### config.mk
export PLATFORM = ihp-sg13g2
export DESIGN_NAME = seg_marquee_flat
export DESIGN_NICKNAME = d
export VERILOG_FILES = /design/src/rtl/seg_marquee_pkg.sv /design/src/rtl/seg_marquee_if.sv /design/src/rtl/seg_marquee_hex_to_seg7.sv /design/src/rtl/seg_marquee.sv /design/src/flat_wrapper.sv
export SDC_FILE = /design/constraint.sdc
export NUM_CORES = 1
export LEC_CHECK = 0
export ABC_AREA = 1
export BUFFER_PORTS_ARGS = -buffer_cell sg13g2_buf_2
export CAP_MARGIN = 25
export CORE_ASPECT_RATIO = 0.5
export CORE_MARGIN = 30
export CORE_UTILIZATION = 26
export DETAILED_ROUTE_END_ITERATION = 10
export GPL_ROUTABILITY_DRIVEN = 0
export PLACE_DENSITY_LB_ADDON = 0.05
export SYNTH_ARGS = -nofsm -noshare
export SYNTH_HDL_FRONTEND = slang
export SYNTH_HIERARCHICAL = 1
export SYNTH_SLANG_ARGS = --single-unit
### constraint.sdc
create_clock -name clk -period 2.8 [get_ports clk]
set_input_delay 0.28 -clock clk [delete_from_list [all_inputs] [get_ports clk]]
set_output_delay 0.28 -clock clk [all_outputs]
set_load 0.05 [all_outputs]
### src/rtl/seg_marquee_pkg.sv
// Shared constants for the scrolling 7-segment marquee: active-low gfedcba digit patterns
// and the scroll-direction type. Used by hex_to_seg7 and seg_marquee (see SEG_MARQUEE_HEX_EN).
package seg_marquee_pkg;

    localparam logic [6:0] SEG_0     = 7'b1000000;
    localparam logic [6:0] SEG_1     = 7'b1111001;
    localparam logic [6:0] SEG_2     = 7'b0100100;
    localparam logic [6:0] SEG_3     = 7'b0110000;
    localparam logic [6:0] SEG_4     = 7'b0011001;
    localparam logic [6:0] SEG_5     = 7'b0010010;
    localparam logic [6:0] SEG_6     = 7'b0000010;
    localparam logic [6:0] SEG_7     = 7'b1111000;
    localparam logic [6:0] SEG_8     = 7'b0000000;
    localparam logic [6:0] SEG_9     = 7'b0010000;
    localparam logic [6:0] SEG_A     = 7'b0001000;
    localparam logic [6:0] SEG_B     = 7'b0000011;
    localparam logic [6:0] SEG_C     = 7'b1000110;
    localparam logic [6:0] SEG_D     = 7'b0100001;
    localparam logic [6:0] SEG_E     = 7'b0000110;
    localparam logic [6:0] SEG_F     = 7'b0001110;
    localparam logic [6:0] SEG_DASH  = 7'b0111111;
    localparam logic [6:0] SEG_BLANK = 7'b1111111;

    typedef enum logic {
        DIR_FWD = 1'b0,
        DIR_REV = 1'b1
    } dir_e;

endpackage

### src/rtl/seg_marquee_if.sv
// Control/display bundle between board-level control and the marquee.
// The master drives control and message; the slave (seg_marquee) drives the display side.
interface seg_marquee_if #(
    parameter int NUM_DIGITS = 3,
    parameter int MSG_LEN    = 3
);
    localparam int FRAME_W = $clog2(MSG_LEN + NUM_DIGITS);

    logic                    en;
    logic                    dir;
    logic                    msg_load;
    logic [MSG_LEN*4-1:0]    msg;
    logic [NUM_DIGITS*7-1:0] seg;
    logic [FRAME_W-1:0]      frame;
    logic                    wrap;

    modport master (
        output en, dir, msg_load, msg,
        input  seg, frame, wrap
    );

    modport slave (
        input  en, dir, msg_load, msg,
        output seg, frame, wrap
    );
endinterface

### src/rtl/seg_marquee_hex_to_seg7.sv
// hex_to_seg7: combinational nibble -> active-low gfedcba decoder.
// With SEG_MARQUEE_HEX_EN defined, 10-15 show A,b,C,d,E,F; otherwise they show a dash.
module hex_to_seg7
    import seg_marquee_pkg::*;
(
    input  logic [3:0] i_nib,
    output logic [6:0] o_seg
);
    always_comb begin
        // NOTE: a default before the case keeps every path assigned, so no latch is inferred.
        o_seg = SEG_DASH;
        case (i_nib)
            4'h0: o_seg = SEG_0;
            4'h1: o_seg = SEG_1;
            4'h2: o_seg = SEG_2;
            4'h3: o_seg = SEG_3;
            4'h4: o_seg = SEG_4;
            4'h5: o_seg = SEG_5;
            4'h6: o_seg = SEG_6;
            4'h7: o_seg = SEG_7;
            4'h8: o_seg = SEG_8;
            4'h9: o_seg = SEG_9;
`ifdef SEG_MARQUEE_HEX_EN
            4'hA: o_seg = SEG_A;
            4'hB: o_seg = SEG_B;
            4'hC: o_seg = SEG_C;
            4'hD: o_seg = SEG_D;
            4'hE: o_seg = SEG_E;
            4'hF: o_seg = SEG_F;
`else
            default: o_seg = SEG_DASH;
`endif
        endcase
    end
endmodule

### src/rtl/seg_marquee.sv
// seg_marquee: scrolls a latched hex message across NUM_DIGITS 7-segment digits at a prescaled rate.
// Hex letters A-F are shown only when SEG_MARQUEE_HEX_EN is defined (see hex_to_seg7).
module seg_marquee
    import seg_marquee_pkg::*;
#(
    parameter int                   NUM_DIGITS = 3,
    parameter int                   MSG_LEN    = 3,
    parameter int                   TICK_DIV   = 25_000_000,
    parameter logic [3:0]           FILL       = 4'h0,
    parameter logic [MSG_LEN*4-1:0] MSG_RESET  = 'h321
) (
    input  logic          clk,
    input  logic          rst,
    seg_marquee_if.slave  bus
);
    localparam int F       = MSG_LEN + NUM_DIGITS;
    localparam int FRAME_W = $clog2(F);
    localparam int CNT_W   = (TICK_DIV > 1) ? $clog2(TICK_DIV) : 1;

    localparam logic [FRAME_W-1:0] FRAME_LAST = FRAME_W'(F - 1);
    localparam logic [CNT_W-1:0]   CNT_LAST   = CNT_W'(TICK_DIV - 1);

    logic [CNT_W-1:0]        r_cnt, w_cnt_nxt;
    logic [FRAME_W-1:0]      r_frame, w_frame_nxt;
    logic [MSG_LEN*4-1:0]    r_msg;
    logic                    r_wrap, w_wrap_nxt;
    logic [NUM_DIGITS*7-1:0] r_seg, w_seg_nxt;
    logic [NUM_DIGITS*4-1:0] w_nibs;
    logic [6:0]              w_fill_seg;
    logic                    w_step;
    dir_e                    w_dir;

    assign w_step = bus.en && (r_cnt == CNT_LAST);
    assign w_dir  = dir_e'(bus.dir);

    // msg_load outranks a coincident step; dir only matters at a step.
    always_comb begin
        w_cnt_nxt   = r_cnt;
        w_frame_nxt = r_frame;
        w_wrap_nxt  = 1'b0;
        if (bus.msg_load) begin
            w_cnt_nxt   = '0;
            w_frame_nxt = '0;
        end else if (bus.en) begin
            w_cnt_nxt = w_step ? '0 : r_cnt + CNT_W'(1);
            if (w_step) begin
                if (w_dir == DIR_FWD) begin
                    w_wrap_nxt  = (r_frame == FRAME_LAST);
                    w_frame_nxt = w_wrap_nxt ? '0 : r_frame + FRAME_W'(1);
                end else begin
                    w_wrap_nxt  = (r_frame == '0);
                    w_frame_nxt = w_wrap_nxt ? FRAME_LAST : r_frame - FRAME_W'(1);
                end
            end
        end
    end

    // Digit i shows message digit j = frame-1-i; computed from the next frame so seg tracks frame.
    always_comb begin
        int j;
        w_nibs = {NUM_DIGITS{FILL}};
        for (int i = 0; i < NUM_DIGITS; i++) begin
            j = int'(w_frame_nxt) - 1 - i;
            if (j >= 0 && j < MSG_LEN)
                w_nibs[4*i +: 4] = r_msg[4*(MSG_LEN-1-j) +: 4];
        end
    end

    for (genvar g = 0; g < NUM_DIGITS; g++) begin : g_dec
        hex_to_seg7 u_dec (
            .i_nib (w_nibs[4*g +: 4]),
            .o_seg (w_seg_nxt[7*g +: 7])
        );
    end

    hex_to_seg7 u_fill_dec (
        .i_nib (FILL),
        .o_seg (w_fill_seg)
    );

    always_ff @(posedge clk) begin
        // NOTE: sequential state uses non-blocking assignments so every register samples pre-edge values.
        if (rst) begin
            r_cnt   <= '0;
            r_frame <= '0;
            r_msg   <= MSG_RESET;
            r_wrap  <= 1'b0;
            r_seg   <= {NUM_DIGITS{w_fill_seg}};
        end else begin
            r_cnt   <= w_cnt_nxt;
            r_frame <= w_frame_nxt;
            r_wrap  <= w_wrap_nxt;
            r_seg   <= w_seg_nxt;
            if (bus.msg_load)
                r_msg <= bus.msg;
        end
    end

    assign bus.seg   = r_seg;
    assign bus.frame = r_frame;
    assign bus.wrap  = r_wrap;
endmodule

### src/flat_wrapper.sv
// flat-port wrapper written by rule: the top's interface ports become plain ports
module seg_marquee_flat import seg_marquee_pkg::*;
#(
    parameter int                   NUM_DIGITS = 3,
    parameter int                   MSG_LEN    = 3,
    parameter int                   TICK_DIV   = 25_000_000,
    parameter logic [3:0]           FILL       = 4'h0,
    parameter logic [MSG_LEN*4-1:0] MSG_RESET  = 'h321
)
  (clk, rst, bus_en, bus_dir, bus_msg_load, bus_msg, bus_seg, bus_frame, bus_wrap);
  seg_marquee_if #(.NUM_DIGITS(NUM_DIGITS), .MSG_LEN(MSG_LEN)) bus_i ();
  input  logic clk;
  input  logic rst;
  input wire logic [$bits(bus_i.en)-1:0] bus_en;
  input wire logic [$bits(bus_i.dir)-1:0] bus_dir;
  input wire logic [$bits(bus_i.msg_load)-1:0] bus_msg_load;
  input wire logic [$bits(bus_i.msg)-1:0] bus_msg;
  output wire logic [$bits(bus_i.seg)-1:0] bus_seg;
  output wire logic [$bits(bus_i.frame)-1:0] bus_frame;
  output wire logic [$bits(bus_i.wrap)-1:0] bus_wrap;
  assign bus_i.en = bus_en;
  assign bus_i.dir = bus_dir;
  assign bus_i.msg_load = bus_msg_load;
  assign bus_i.msg = bus_msg;
  assign bus_seg = bus_i.seg;
  assign bus_frame = bus_i.frame;
  assign bus_wrap = bus_i.wrap;
  seg_marquee #(.NUM_DIGITS(NUM_DIGITS), .MSG_LEN(MSG_LEN), .TICK_DIV(TICK_DIV), .FILL(FILL), .MSG_RESET(MSG_RESET)) u_core (.clk(clk), .rst(rst), .bus(bus_i));
endmodule
### ihp-sg13g2_excerpts/config.mk
# Excerpt of ihp-sg13g2/config.mk
# The design's config.mk overrides what is set with ?=.
export DONT_USE_CELLS += \
sg13g2_lgcp_1 \
sg13g2_sighold \
sg13g2_slgcp_1 \
sg13g2_dfrbp_2
export IO_PLACER_V ?= Metal2
export IO_PLACER_H ?= Metal3
export CORE_MARGIN ?= 17.5
export PLACE_DENSITY ?= 0.65
export MIN_ROUTING_LAYER    ?= Metal2
export MAX_ROUTING_LAYER    ?= Metal5
### ihp-sg13g2_excerpts/tech.lef
# Excerpt of ihp-sg13g2/lef/sg13g2_tech.lef
LAYER Metal2
  TYPE ROUTING ;
  DIRECTION VERTICAL ;
  PITCH 0.48 ;
  WIDTH 0.20 ;
END Metal2
LAYER Metal3
  TYPE ROUTING ;
  DIRECTION HORIZONTAL ;
  PITCH 0.42 ;
  WIDTH 0.20 ;
END Metal3
LAYER Metal4
  TYPE ROUTING ;
  DIRECTION VERTICAL ;
  PITCH 0.48 ;
  WIDTH 0.20 ;
END Metal4
LAYER Metal5
  TYPE ROUTING ;
  DIRECTION HORIZONTAL ;
  PITCH 0.42 ;
  WIDTH 0.20 ;
END Metal5
# Excerpt of ihp-sg13g2/lef/sg13g2_stdcell.lef
SITE CoreSite
  CLASS CORE ;
  SIZE 0.48 BY 3.78 ;
END CoreSite
### ihp-sg13g2_excerpts/setRC.tcl
# Excerpt of ihp-sg13g2/setRC.tcl
# kohm/um and pF/um, for estimates until the routed wires are extracted.
set_layer_rc -layer Metal2 -resistance 2.53519E-03 -capacitance 1.69121E-04
set_layer_rc -layer Metal3 -resistance 1.54329E-03 -capacitance 1.82832E-04
set_layer_rc -layer Metal4 -resistance 6.31424E-04 -capacitance 1.66454E-04
set_layer_rc -layer Metal5 -resistance 6.84051E-04 -capacitance 8.57431E-05
set_wire_rc -signal -resistance 2.07259E-03 -capacitance 1.73072E-04
set_wire_rc -clock -resistance 2.48603E-03 -capacitance 1.44812E-04
### ihp-sg13g2_excerpts/cells.lib
/* An excerpt, not the whole library; the values are those that the flow read. Cells: for some kinds
   of gate, the type with the most instances after synthesis (run 1). Some cells of the worst setup
   path after synthesis (run 1) are included. Delay tables are given for some arcs of that path, cut
   to the rows and columns near its slews and loads. Where several tables fit an arc's edges, the
   slowest sets its delay; tables that set no delay on this path are left out. Everything else is
   left out. */
/* ihp-sg13g2/lib/sg13g2_stdcell_typ_1p20V_25C.lib */
library (sg13g2_stdcell_typ_1p20V_25C) {
  delay_model : table_lookup;
  capacitive_load_unit (1,pf);
  leakage_power_unit : "1pW";
  time_unit : "1ns";
  voltage_unit : "1V";
  nom_temperature : 25;
  nom_voltage : 1.2;
  operating_conditions (sg13g2_stdcell_typ_1p20V_25C) {
    process : 1;
    temperature : 25;
    voltage : 1.2;
  }
  lu_table_template (TIMING_DELAY_7x7ds1) {
    variable_1 : input_net_transition;
    variable_2 : total_output_net_capacitance;
  }
  cell (sg13g2_a21oi_1) {
    area : 9.072;
    pin (Y) {
      direction : "output";
      function : "!((A1*A2)+B1)";
      timing () {
        related_pin : "A1";
        timing_sense : negative_unate;
        timing_type : combinational;
        cell_rise (TIMING_DELAY_7x7ds1) {
          index_1 ("0.0186, 0.0966, 0.174");
          index_2 ("0.0234, 0.039, 0.0648");
          values ( \
            "0.178703, 0.268736, 0.417645", \
            "0.211162, 0.301619, 0.450773", \
            "0.238452, 0.33006, 0.479457" \
          );
        }
      }
    }
    pin (A1) {
      direction : "input";
      capacitance : 0.00301392;
    }
    pin (A2) {
      direction : "input";
      capacitance : 0.00304949;
    }
    pin (B1) {
      direction : "input";
      capacitance : 0.00287829;
    }
  }
  cell (sg13g2_buf_4) {
    area : 14.5152;
    pin (X) {
      direction : "output";
      function : "A";
      timing () {
        related_pin : "A";
        timing_sense : positive_unate;
        timing_type : combinational;
        cell_fall (TIMING_DELAY_7x7ds1) {
          index_1 ("0.0186, 0.0966, 0.174, 0.3294");
          index_2 ("0.001, 0.0936");
          values ( \
            "0.0624446, 0.126646", \
            "0.0998451, 0.165055", \
            "0.124525, 0.191821", \
            "0.159644, 0.231784" \
          );
        }
      }
    }
    pin (A) {
      direction : "input";
      capacitance : 0.00370215;
    }
  }
  cell (sg13g2_dfrbpq_1) {
    area : 48.9888;
    cell_leakage_power : 510.516;
    pin (Q) {
      direction : "output";
      function : "IQ";
    }
    pin (CLK) {
      direction : "input";
      capacitance : 0.00276968;
    }
    pin (D) {
      direction : "input";
      capacitance : 0.00141962;
    }
    pin (RESET_B) {
      direction : "input";
      capacitance : 0.00508666;
    }
    ff (IQ,IQN) {
      clear : "RESET_B'";
      clocked_on : "CLK";
      next_state : "D";
    }
  }
  cell (sg13g2_inv_1) {
    area : 5.4432;
    cell_leakage_power : 63.0032;
    pin (Y) {
      direction : "output";
      function : "!(A)";
    }
    pin (A) {
      direction : "input";
      capacitance : 0.00286745;
    }
  }
  cell (sg13g2_inv_2) {
    area : 7.2576;
    pin (Y) {
      direction : "output";
      function : "!(A)";
      timing () {
        related_pin : "A";
        timing_sense : negative_unate;
        timing_type : combinational;
        cell_rise (TIMING_DELAY_7x7ds1) {
          index_1 ("0.0186, 0.0966");
          index_2 ("0.001, 0.0468");
          values ( \
            "0.0178818, 0.0843021", \
            "0.0336635, 0.126716" \
          );
        }
      }
    }
    pin (A) {
      direction : "input";
      capacitance : 0.00567488;
    }
  }
  cell (sg13g2_nand2_1) {
    area : 7.2576;
    cell_leakage_power : 81.2456;
    pin (Y) {
      direction : "output";
      function : "!(A*B)";
    }
    pin (A) {
      direction : "input";
      capacitance : 0.00288593;
    }
    pin (B) {
      direction : "input";
      capacitance : 0.00297812;
    }
  }
  cell (sg13g2_nand2_2) {
    area : 10.8864;
    pin (Y) {
      direction : "output";
      function : "!(A*B)";
      timing () {
        related_pin : "A";
        timing_sense : negative_unate;
        timing_type : combinational;
        cell_fall (TIMING_DELAY_7x7ds1) {
          index_1 ("0.0186, 0.0966");
          index_2 ("0.001, 0.0468");
          values ( \
            "0.027759, 0.128487", \
            "0.0486642, 0.169885" \
          );
        }
      }
    }
    pin (A) {
      direction : "input";
      capacitance : 0.00559162;
    }
    pin (B) {
      direction : "input";
      capacitance : 0.00571313;
    }
  }
  cell (sg13g2_nor2_1) {
    area : 7.2576;
    cell_leakage_power : 82.9235;
    pin (Y) {
      direction : "output";
      function : "!(A+B)";
    }
    pin (A) {
      direction : "input";
      capacitance : 0.00304068;
    }
    pin (B) {
      direction : "input";
      capacitance : 0.00291906;
    }
  }
  cell (sg13g2_o21ai_1) {
    area : 9.072;
    cell_leakage_power : 126.64;
    pin (Y) {
      direction : "output";
      function : "!((A1+A2)*B1)";
      timing () {
        related_pin : "B1";
        timing_sense : negative_unate;
        timing_type : combinational;
        when : "(!A1 * A2)";
        cell_rise (TIMING_DELAY_7x7ds1) {
          index_1 ("0.0186, 0.0966");
          index_2 ("0.001, 0.0234");
          values ( \
            "0.0262113, 0.103863", \
            "0.049992, 0.147256" \
          );
        }
      }
    }
    pin (A1) {
      direction : "input";
      capacitance : 0.00337155;
    }
    pin (A2) {
      direction : "input";
      capacitance : 0.0033406;
    }
    pin (B1) {
      direction : "input";
      capacitance : 0.00320963;
    }
  }
}
==> Word-level counts from Yosys, hierarchy flattened <==
Memory sizes are Yosys's and may differ from the RTL's.
Index checks and enable logic that the tools add are counted.
{ "totals": {"in_bits": 17, "out_inout_bits": 25, "n_memories": 4, "reg_bits": 62, "mem_bits_ro": 448} }
{ "classes": {"n_reduce_logical": 7, "bitwise": 2, "n_lt_le_gt_ge": 6, "n_addsub": 9, "n_eq_ne": 2, "n_shift": 3, "muxes": 12} }
{ "memory_table": {"columns": ["name", "depth", "word_bits", "read_ports", "rd_ports_with_merged_regs", "wr", "line", "rtl"], "rows": [
  ["(name not given)", 16, 7, 1, 0, 0, "seg_marquee_hex_to_seg7.sv:12", "case (i_nib)"],
  ["(name not given)", 16, 7, 1, 0, 0, "seg_marquee_hex_to_seg7.sv:12", null],
  ["(name not given)", 16, 7, 1, 0, 0, "seg_marquee_hex_to_seg7.sv:12", null],
  ["(name not given)", 16, 7, 1, 0, 0, "seg_marquee_hex_to_seg7.sv:12", null]
]} }
{ "ops": {"columns": ["op", "count"], "rows": [
  ["$shiftx 12x32->4", 3],
  ["$ge 32x1->1 const B", 2],
  ["$lt 32x3->1 const B", 2],
  ["$sub 3x30->30 const A", 2],
  ["$add 25x1->25 const B", 1],
  ["$eq 25x25->1 const B", 1],
  ["$mux 25", 1],
  ["$mux 21", 1],
  ["$mux 3", 6],
  ["$mux 4", 3],
  ["$sub 3x4->5 const A", 1],
  ["$sub 4x2->5 const B", 1],
  ["$sub 4x3->5 const B", 1],
  ["$ge 4x1->1 const B", 1],
  ["$logic_and 1x1->1", 4],
  ["$lt 4x3->1 const B", 1],
  ["$reduce_or 4->1", 1],
  ["$sub 3x1->4 const B", 1],
  ["$add 3x1->3 const B", 1],
  ["$eq 3x3->1 const B", 1],
  ["$logic_not 3->1", 1],
  ["$sub 3x1->3 const B", 1],
  ["$not 1->1", 2],
  ["$reduce_or 2->1", 1],
  ["$mux 1", 1]
]} }

==> Longest topological paths before layout <==
Gate-level depths: netlist (run 1).
An unclocked memory read counts as a cell.
{ "depth": {"ltp_word": 13, "ltp_mapped": 22} }

==> Hierarchy <==
The synthesis (run 1) kept the hierarchy.
{ "modules_own_cells": {"columns": ["mod", "cells_each", "seq_area_each_um2", "area_per_inst_um2", "instances"], "rows": [
  ["seg_marquee", 412, 3037.3, 5829.6, 1],
  ["hex_to_seg7 at u_core.g_dec[2].u_dec ...", 26, 0.0, 228.6, 2],
  ["hex_to_seg7 at u_core.g_dec[1].u_dec", 33, 0.0, 255.8, 1],
  ["hex_to_seg7 at u_core.g_dec[0].u_dec", 24, 0.0, 232.2, 1]
]} }

==> Least setup slack after synthesis (run 1) <==
Ideal clock, no wire load.
{ "synth_timing": {"path_kind": "input to register", "startpoint": "input port bus_en", "endpoint": "register u_core.r_seg[16] (netlist: u_core/bus.seg[16])", "slack_ns": 0.945, "cell_stages": 18, "setup_ns": 0.128, "t_required_ns": 2.672, "t_arrival_ns": 1.727, "cell_sequence": "buf_8 -> nand2_1 -> nor2_1 -> nand2_1 -> nor2_2 -> nand3_1 -> nand2_1 -> nand2_2 -> buf_4 -> o21ai_1 -> nand2_1 -> a21oi_1 -> nor2_2 -> inv_2 -> nand2_2 -> o21ai_1 -> inv_1 -> o21ai_1"} }
{ "synth_via": {"elab_chain_len": 11, "elab_cells_between_ends": 14} }
{ "synth_lines": {"columns": ["item", "line", "rtl"], "rows": [
  ["from (decl)", "flat_wrapper.sv:14", "input wire logic [$bits(bus_i.en)-1:0] bus_en;"],
  ["$logic_and 1x1->1", "seg_marquee.sv:33", "assign w_step = bus.en && (r_cnt == CNT_LAST);"],
  ["$mux 3", "seg_marquee.sv:46", "if (w_step) begin"],
  ["$mux 3 *", "seg_marquee.sv:44", "end else if (bus.en) begin"],
  ["$mux 3 *", "seg_marquee.sv:41", "if (bus.msg_load) begin"],
  ["$sub 3x1->4 *", "seg_marquee.sv:63", "j = int'(w_frame_nxt) - 1 - i;"],
  ["$sub 4x3->5 *", "seg_marquee.sv:63", null],
  ["$sub 3x30->30, or another cell as far along", "seg_marquee.sv:65", "w_nibs[4*i +: 4] = r_msg[4*(MSG_LEN-1-j) +: 4];"],
  ["$shiftx 12x32->4 or $logic_and 1x1->1 (tied branches)", "seg_marquee.sv:65, seg_marquee.sv:64", null],
  ["$mux 4 *", "seg_marquee.sv:64", "if (j >= 0 && j < MSG_LEN)"],
  ["net u_core.w_nibs[9]", "seg_marquee.sv:28", "logic [NUM_DIGITS*4-1:0] w_nibs;"],
  ["$mem_v2 16x7 *", null, null],
  ["net u_core.w_seg_nxt[16]", "seg_marquee.sv:27", "logic [NUM_DIGITS*7-1:0] r_seg, w_seg_nxt;"],
  ["$mux 21 *", "seg_marquee.sv:83", "if (rst) begin"],
  ["to (signal assigned)", "seg_marquee.sv:88", "r_seg <= {NUM_DIGITS{w_fill_seg}};"],
  ["to (signal assigned)", "seg_marquee.sv:93", "r_seg <= w_seg_nxt;"],
  ["to (decl)", "seg_marquee.sv:27", null]
]} }
The timed path passes the listed nets; every way through them passes the cells marked *.
A chain may end at the register's enable or synchronous reset.

==> Worst setup path in the final report (run 1) <==
{ "layout_timing": {"startpoint": "register u_core.r_cnt[19]", "endpoint": "register u_core.r_seg[19] (netlist: u_core/bus.seg[19])"} }
{ "layout_via": {"elab_chain_len": 12, "elab_cells_between_ends": 15} }
{ "layout_lines": {"columns": ["item", "line", "rtl"], "rows": [
  ["from (decl)", "seg_marquee.sv:23", "logic [CNT_W-1:0] r_cnt, w_cnt_nxt;"],
  ["from (signal assigned)", "seg_marquee.sv:90", "r_cnt <= w_cnt_nxt;"],
  ["$eq 25x25->1 *", "seg_marquee.sv:33", null],
  ["$logic_and 1x1->1 *", "seg_marquee.sv:33", null],
  ["$mux 3 *", "seg_marquee.sv:46", null],
  ["$mux 3 *", "seg_marquee.sv:44", null],
  ["$mux 3 *", "seg_marquee.sv:41", null],
  ["$sub 3x1->4 *", "seg_marquee.sv:63", null],
  ["$sub 4x3->5 *", "seg_marquee.sv:63", null],
  ["$sub 3x30->30, or another cell as far along", "seg_marquee.sv:65", null],
  ["$shiftx 12x32->4 or $logic_and 1x1->1 (tied branches)", "seg_marquee.sv:65, seg_marquee.sv:64", null],
  ["$mux 4 *", "seg_marquee.sv:64", null],
  ["net u_core.w_nibs[8]", "seg_marquee.sv:28", null],
  ["$mem_v2 16x7 *", null, null],
  ["net u_core.w_seg_nxt[19]", "seg_marquee.sv:27", null],
  ["$mux 21 *", "seg_marquee.sv:83", null]
]} }
Marked as above.

==> Use of the excerpt's cells after synthesis (run 1) <==
{ "synth_cells_by_type": {"columns": ["cell_type", "count", "area_um2"], "rows": [
  ["nand2_1", 101, 733.0],
  ["inv_1", 79, 430.0],
  ["dfrbpq_1", 62, 3037.3],
  ["nor2_1", 60, 435.5],
  ["o21ai_1", 54, 489.9],
  ["a21oi_1", 32, 290.3],
  ["nand2_2", 26, 283.0],
  ["inv_2", 9, 65.3],
  ["buf_4", 1, 14.5],
  ["other types (21)", 97, 996.0],
  ["total", 521, 6774.9]
]} }

==> Cell delays on the worst setup path before layout (run 1) <==
Ideal clock, no wire load.
{ "synth_launch": {"path_kind": "input to register", "input_arrival_ns": 0.2800} }
{ "synth_path_arcs": {"columns": ["cell_type", "arc", "edge_in_out", "in_slew_ns", "fanout", "load_cap_pF", "cell_delay_ns", "out_arrival_ns"], "rows": [
  ["buf_8", "A->X", "rise->rise", 0.0000, 10, 0.0300, 0.0582, 0.3382],
  ["nand2_1", "B->Y", "rise->fall", 0.0276, 1, 0.0031, 0.0466, 0.3848],
  ["nor2_1", "A->Y", "fall->rise", 0.0315, 1, 0.0031, 0.0582, 0.4430],
  ["nand2_1", "B->Y", "rise->fall", 0.0469, 1, 0.0055, 0.0634, 0.5064],
  ["nor2_2", "B->Y", "fall->rise", 0.0475, 5, 0.0173, 0.0920, 0.5984],
  ["nand3_1", "A->Y", "rise->fall", 0.0919, 1, 0.0029, 0.0801, 0.6785],
  ["nand2_1", "B->Y", "fall->rise", 0.0613, 2, 0.0086, 0.0654, 0.7440],
  ["nand2_2", "A->Y", "rise->fall", 0.0555, 8, 0.0261, 0.0981, 0.8420],
  ["buf_4", "A->X", "fall->fall", 0.0990, 10, 0.0306, 0.1215, 0.9635],
  ["o21ai_1", "A2->Y", "fall->rise", 0.0402, 2, 0.0059, 0.1012, 1.0648],
  ["nand2_1", "A->Y", "rise->fall", 0.0964, 1, 0.0030, 0.0632, 1.1279],
  ["a21oi_1", "A1->Y", "fall->rise", 0.0445, 5, 0.0318, 0.2378, 1.3658],
  ["nor2_2", "A->Y", "rise->fall", 0.2862, 2, 0.0084, 0.1009, 1.4666],
  ["inv_2", "A->Y", "fall->rise", 0.0698, 2, 0.0116, 0.0477, 1.5143],
  ["nand2_2", "A->Y", "rise->fall", 0.0400, 4, 0.0119, 0.0589, 1.5732],
  ["o21ai_1", "B1->Y", "fall->rise", 0.0618, 1, 0.0029, 0.0470, 1.6202],
  ["inv_1", "A->Y", "rise->fall", 0.0775, 1, 0.0032, 0.0418, 1.6620],
  ["o21ai_1", "A2->Y", "fall->rise", 0.0276, 1, 0.0014, 0.0648, 1.7268]
]} }
{ "synth_capture": {"t_arrival_ns": 1.7268, "t_required_ns": 2.6717, "slack_ns": 0.9449} }

==> metrics, run 1 <==
Worst Path Required 2.95 ns; CTS sink count 62; hold-critical path depth 3; Slew @ Worst Pin 0.352 ns; I/O pin count 42; chip width 288 µm; post_cts resized 0; final count of pins violating max slew 0; Synth-to-Final Area Change 25.3%; number of global-route vias before repair 3,457; Crit path top cell by count nand2_1; Max VDD drop 9.45 mV; status finished with violations; Compound-Gate Fraction of Synth Area 12.5%; CP delay by family, top simple AND/OR/NAND/NOR gates; die area 50,200 µm²; largest net degree at the start of global routing 17; max-fanout violation count 1; Seq/Total Area, Yosys 44.8%; fin crit share 83.7%; WL final 14,000 µm; DRT iter0 DRCs 74; first-pass GRT wire length 22,000 µm; cell count after synthesis 521; CP Depth 20; Well Taps 0; final hold vios 0; number of port buffers 41; Vias 3,226; RSZ-0062 raised after global routing false; multiplexer share of the synthesized area 0%; Nets 681; Core ar. 25,900 µm²; post-synthesis simple-gate area fraction 32.6%; crit-path max FO 8; Antenna Violating Nets Remaining 0; All-Layer GR Usage 3.82%; Worst-path clk slew 0.03 ns; Clock Latency Late Sink 0.30 ns; setup TNS 0 ns; clock buffer depth 2; R2R cell count 20; class of the worst hold path in -> reg; Worst Path Arrival 2.50 ns; antenna violations before repair 0; H-tree levels 4; CP cell instances nand2_2 > nor2_2 > inv_1 > nor2_2 > nand2_2 > nand2_1 > nand2_1 > nand2_2 > buf_1 > buf_1 > nand2_1 > o21ai_1 > nand2_1 > a21oi_1 > nand2_2 > nand2_1 > nand3_1 > nand2_1 > inv_1 > o21ai_1; Syn Area/Cell 13.0 µm²; maxcap violations 0; Initial Utilization 26.2%; via/cell ratio 4.86; clk_skew 0.00695 ns; fmax 0.427 GHz; GR Overflow Total 0; CP endpoint kind flip-flop; Inserted Diodes 0; Fin Hold WS 0.147 ns; max_slew headroom 86.0%; DP Wirelength 11,400 µm; Distinct cells, synth 30; worst setup path class reg -> reg; WP buf/inv 4; total CTS buffers 17; Multi-input gate area 3100 µm²; FF/Latch Area 3040 µm²; max incr delay on CP 0.24 ns; XOR/XNOR share of the synthesized area 0.643%; final setup violation count 0; Fillers 1,797; drt drc 0; share of cells above drive strength 1 17.5%; die height 174 µm; row count 30; pwr dens 303 nW/µm²; synthesized area 6770 µm²; Lkg Pwr 1110 nW; Post-CTS Hold Buffers 0; failing checks fanout limit; CP max stage cell a21oi_1; Root Driver buf_8; CTS tree done; Pre-antenna DRT Iters 4; shortest period the worst path allows 2.34 ns; largest family of logic cells by synthesized area simple AND/OR/NAND/NOR gates; startpoint type of the worst setup path flip-flop; Routed wire per std cell 21.0 µm; post-CTS setup buffers 0; Synth warnings 8; Seq cells post-synth 62
## power by group
group / internal, mW / switching (mW)
clock: 0.856 / 0.343
sequential: 1.23 / 0.00759
combinational: 0.0360 / 0.102
total: 2.12 / 0.452
## area by class of cell
type / instances / share of cell area [%]
Clock buffer: 17 / 8.83
Timing Repair Buffer: 54 / 5.49
Sequential cell: 62 / 35.8
Multi-Input combinational cell: 356 / 36.5
Tie cell: 81 / 6.93
Inverter: 92 / 6.35
Clock inverter: 2 / 0.128
## routing by layer
| layer | global-route usage, % | vias to the layer above | routed length, µm |
|---|---|---|---|
| Metal2 | 9.59 | 1328 | 8030 |
| Metal1 | - | 1894 | - |
| Metal3 | 6.08 | 4 | 5910 |
| Metal5 | 0 | - | 0 |
| Metal4 | 0 | 0 | 19 |
## sequential cells by signal (all words and copies together), names as in the netlist
| signal | cells |
|---|---|
| u_core/bus.frame | 3 |
| u_core/bus.seg | 21 |
| u_core/bus.wrap | 1 |
| u_core/r_cnt | 25 |
| u_core/r_msg | 12 |
## metrics by stage
step | util [%] | cell area (µm²) | cells | power (mW) | setup slack (ns)
after floorplan | - | 7350 | 600 | 1.34 | 0.945
after global placement | 29.9 | 7730 | 645 | 1.38 | 0.406
final | 32.8 | 8490 | 664 | 2.57 | 0.456
after detailed placement | 29.9 | 7730 | 645 | 1.38 | 0.342
after global routing | 32.8 | 8490 | 664 | 2.66 | 0.169
after CTS | 32.8 | 8490 | 664 | 2.61 | 0.378
## cells by family (layout without fill, tap and decap cells)
group           Yosys count  in the layout
buf+inv                 101            165
other cells               2             81
compound gates           91             91
simple gates            262            262
flops                    62             62
xor+xnor                  3              3
## cells in the final DEF (no fill, tap or decap)
cell and instances:
a21oi_1 32, a21oi_2 1, a221oi_1 2, a22oi_1 2
and2_1 3, and3_1 2, buf_1 13, buf_16 16
buf_2 41, buf_8 1, dfrbpq_1 62, inv_1 81
inv_2 9, inv_4 4, nand2_1 101, nand2_2 26
nand2b_1 4, nand3_1 18, nand4_1 6, nor2_1 60
nor2_2 13, nor2b_1 5, nor2b_2 2, nor3_1 17
nor3_2 3, nor4_1 2, o21ai_1 54, tiehi 62
tielo 19, xnor2_1 2, xor2_1 1
## cells in the mapped netlist
cell      count  area, µm²
nand2_2      26        283
xor2_1        1       14.5
a22oi_1       2       21.7
a21oi_1      32        290
nand2b_1      4       36.3
nor2b_1       5       45.4
a21oi_2       1       14.5
xnor2_1       2       29.0
buf_1         7       50.8
nand2_1     101        733
a221oi_1      2       29.0
dfrbpq_1     62       3040
buf_4         1       14.5
nand4_1       6       65.3
nor2_1       60        435
nor3_1       17        154
nor3_2        3       49.0
nor4_1        2       21.8
inv_4         4       43.5
tiehi         1       7.26
nor2_2       13        142
inv_1        79        430
nand3_1      18        163
and2_1        3       27.2
buf_8         1       23.6
nor2b_2       2       25.4
inv_2         9       65.3
and3_1        2       25.4
tielo         1       7.26
o21ai_1      54        490
## worst register-to-register path: cells and delay by family (launching register included)
family                 cells  stage delay, ns
buffers and inverters      4            0.46
AO/OA/AOI/OAI              3            0.42
flip-flops                 1            0.23
AND/OR/NAND/NOR           13            1.09
## final timing paths
path / from / to / slack [ns]
max: u_core/r_cnt[19]$_SDFFE_PP0P_ / u_core/bus.seg[19]$_DFF_P_ / 0.46
min: bus_msg[11] / u_core/r_msg[11]$_SDFFE_PP0P_ / 0.15
max reg2reg: u_core/r_cnt[19]$_SDFFE_PP0P_ / u_core/bus.seg[19]$_DFF_P_ / 0.46
min reg2reg: u_core/r_cnt[21]$_SDFFE_PP0P_ / u_core/r_cnt[21]$_SDFFE_PP0P_ / 0.28
Note: power is estimated with default switching activity, not from simulation.
==> run 2: changes to the inputs <==
Settings changed: ABC_AREA 1 to 0.
Clock period 2.8 ns to 2.4 ns, I/O delays scaled along.
==> metrics, run 2 <==
Lkg Pwr 1200 nW (+8.5%); Slew @ Worst Pin 0.385 ns (+0.0327 ns); setup TNS 0 ns (unchanged); die area 53,900 µm² (+7.4%); final count of pins violating max slew 0 (unchanged); most frequent cells in the layout nor2_1, o21ai_1, dfrbpq_1, tiehi, nand2_1; Core ar. 28,000 µm² (+8.3%); cell count after synthesis 535 (+2.7%); Multi-input gate area 3830 µm² (+24%); crit-path max FO 7 (-1); max-fanout violation count 1 (unchanged); CTS sink count 62 (unchanged); Seq/Total Area, Yosys 40.7% (-4.2 points); drt drc 0 (unchanged); Vias 3,768 (+17%); CP max stage cell mux2_1; Seq cells post-synth 62 (unchanged); Max VDD drop 23.0 mV (+140%); chip width 300 µm (+4.0%); most frequent cell after synthesis nor2_1; final setup violation count 0 (unchanged); Root Driver buf_8; final core utilization 32.8% (about the same); CP cell instances nand4_1 > nor4_1 > buf_2 > a21oi_2 > nor3_1 > mux2_1 > a21oi_1 > buf_1 > xnor2_1 > a22oi_1 > inv_1 > o21ai_1; row count 31 (+3.3%); Fillers 1,918 (+6.7%); WL final 16,700 µm (+20%); CP endpoint kind flip-flop; DRT iter0 DRCs 119 (+61%); die height 180 µm (+3.3%); Antenna Violating Nets Remaining 0 (unchanged); FF/Latch Area 3040 µm² (unchanged); max reg flops 25 (unchanged); antenna violations before repair 0 (unchanged); CTS tree done; Cell Count, Final, Fillers Out 691 (+4.1%); Distinct cells, synth 38 (+27%); status finished with violations; I/O pin count 42 (unchanged); Clock Latency Late Sink 0.29 ns (about the same); shortest period the worst path allows 2.15 ns (-0.193 ns); Synth Flop Type dfrbpq_1; Post-CTS Hold Buffers 0 (unchanged); failing checks fanout limit; RSZ-0062 raised after global routing false; Pre-antenna DRT Iters 4 (unchanged); DP Wirelength 13,200 µm (+17%); Synth top area share 40.7% (-4.2 points); Synth-to-Final Area Change 23.1%; maxcap violations 0 (unchanged); final hold vios 0 (unchanged); Synth warnings 8 (unchanged); Worst-path clk slew 0.03 ns (about the same); number of port buffers 41 (unchanged); Most flops, register u_core/r_cnt; first-pass GRT wire length 25,700 µm (+17%); post-synth top area cell dfrbpq_1; max incr delay on CP 0.24 ns (about the same); Nets 708 (+4.0%); fin crit share 89.6% (+5.9 points); startpoint type of the worst setup path flip-flop; class of the worst hold path in -> reg; number of global-route vias before repair 3,988 (+15%); pwr dens 327 nW/µm² (+7.8%); clk_skew 0.00425 ns (-0.00269 ns); via/cell ratio 5.45 (+12%); Initial Utilization 26.7% (+0.47 points); synthesized area 7470 µm² (+10%); Routed wire per std cell 24.2 µm (+15%); Well Taps 0 (unchanged); Worst Path Required 2.56 ns (-0.39 ns); dpl cells 671 (+4.0%); share of cells above drive strength 1 11.9% (-5.6 points); largest net degree at the start of global routing 17 (unchanged); clock buffer depth 2 (unchanged); total CTS buffers 17 (unchanged); GR Overflow Total 0 (unchanged); max_slew headroom 84.7% (-1.3 points); worst setup path class reg -> reg; most common cell after layout, fill and taps aside nor2_1; fmax 0.465 GHz (+9.0%); Inserted Diodes 0 (unchanged); Worst Path Arrival 2.31 ns (-0.19 ns); H-tree levels 4 (unchanged); Fin Hold WS 0.129 ns (-0.0181 ns); largest cells by area after synthesis dfrbpq_1, o21ai_1, nor2_1; Post-synth top cells nor2_1, dfrbpq_1, o21ai_1; All-Layer GR Usage 4.20% (+0.38 points); Syn Area/Cell 14.0 µm² (+7.4%)
==> run 2: timing repair <==
| item | 4_1_cts | 5_1_grt |
|---|---|---|
| setup endpoints to repair | 0 | 14 |
| setup buffers | 0 | 1 |
| resized for setup | 0 | 6 |
==> run 2: logic make-up after synthesis <==
| kind of cell | synth area share, % |
|---|---|
| AND/OR/NAND/NOR | 27.6 |
| AO/OA/AOI/OAI | 16.5 |
| buffers and inverters | 8.33 |
| flip-flops | 40.7 |
| XOR/XNOR | 4.47 |
| multiplexers | 2.21 |
| other | 0.194 |
==> run 2: area by class of cell <==
class	instances	share of cell area, %
inverter	43	2.57
timing repair buffer	83	7.46
clock inverter	2	0.118
clock buffer	17	8.15
sequential	62	33.0
tie	89	7.02
multi-input combinational	395	41.7
==> run 2: report_power, final <==
group	switching [mW]	internal (mW)
Clock	0.407	0.998
Sequential	0.0114	1.43
Combinational	0.112	0.0431
==> run 2: path summary, 6_finish.rpt <==
path              slack (ns)                       endpoint  cells after the start                           from
setup / recovery        0.25      u_core/bus.seg[8]$_DFF_P_                     12   u_core/r_cnt[0]$_SDFFE_PP0P_
hold reg to reg         0.31  u_core/r_cnt[14]$_SDFFE_PP0P_                      2  u_core/r_cnt[14]$_SDFFE_PP0P_
hold / removal          0.13  u_core/r_msg[11]$_SDFFE_PP0P_                      3                    bus_msg[11]
setup reg to reg        0.25      u_core/bus.seg[8]$_DFF_P_                     12   u_core/r_cnt[0]$_SDFFE_PP0P_
==> run 2: worst max-delay path: cells and delay by family (launching register included) <==
| kind | cells | cell delay, ns |
|---|---|---|
| simple gates | 3 | 0.58 |
| compound gates | 4 | 0.49 |
| xor+xnor | 1 | 0.08 |
| buf+inv | 3 | 0.39 |
| mux | 1 | 0.24 |
| flops | 1 | 0.23 |
==> run 2: routing by layer <==
metal   track usage, %  vias to the layer above  wire, µm
Metal5               0                        -         0
Metal4               0                        0        75
Metal3            6.69                       12      7050
Metal2            10.6                     1655      9610
Metal1               -                     2101         -
==> run 2: metrics by stage <==
step,total power [mW],worst slack [ns],cell area [µm²]
6_report,3.00,0.250,9200
5_1_grt,3.11,0.00243,9200
4_1_cts,3.04,0.166,9150
3_5_place_dp,1.61,0.110,8390
3_3_place_gp,1.61,0.128,8390
2_1_floorplan,1.56,0.430,8100
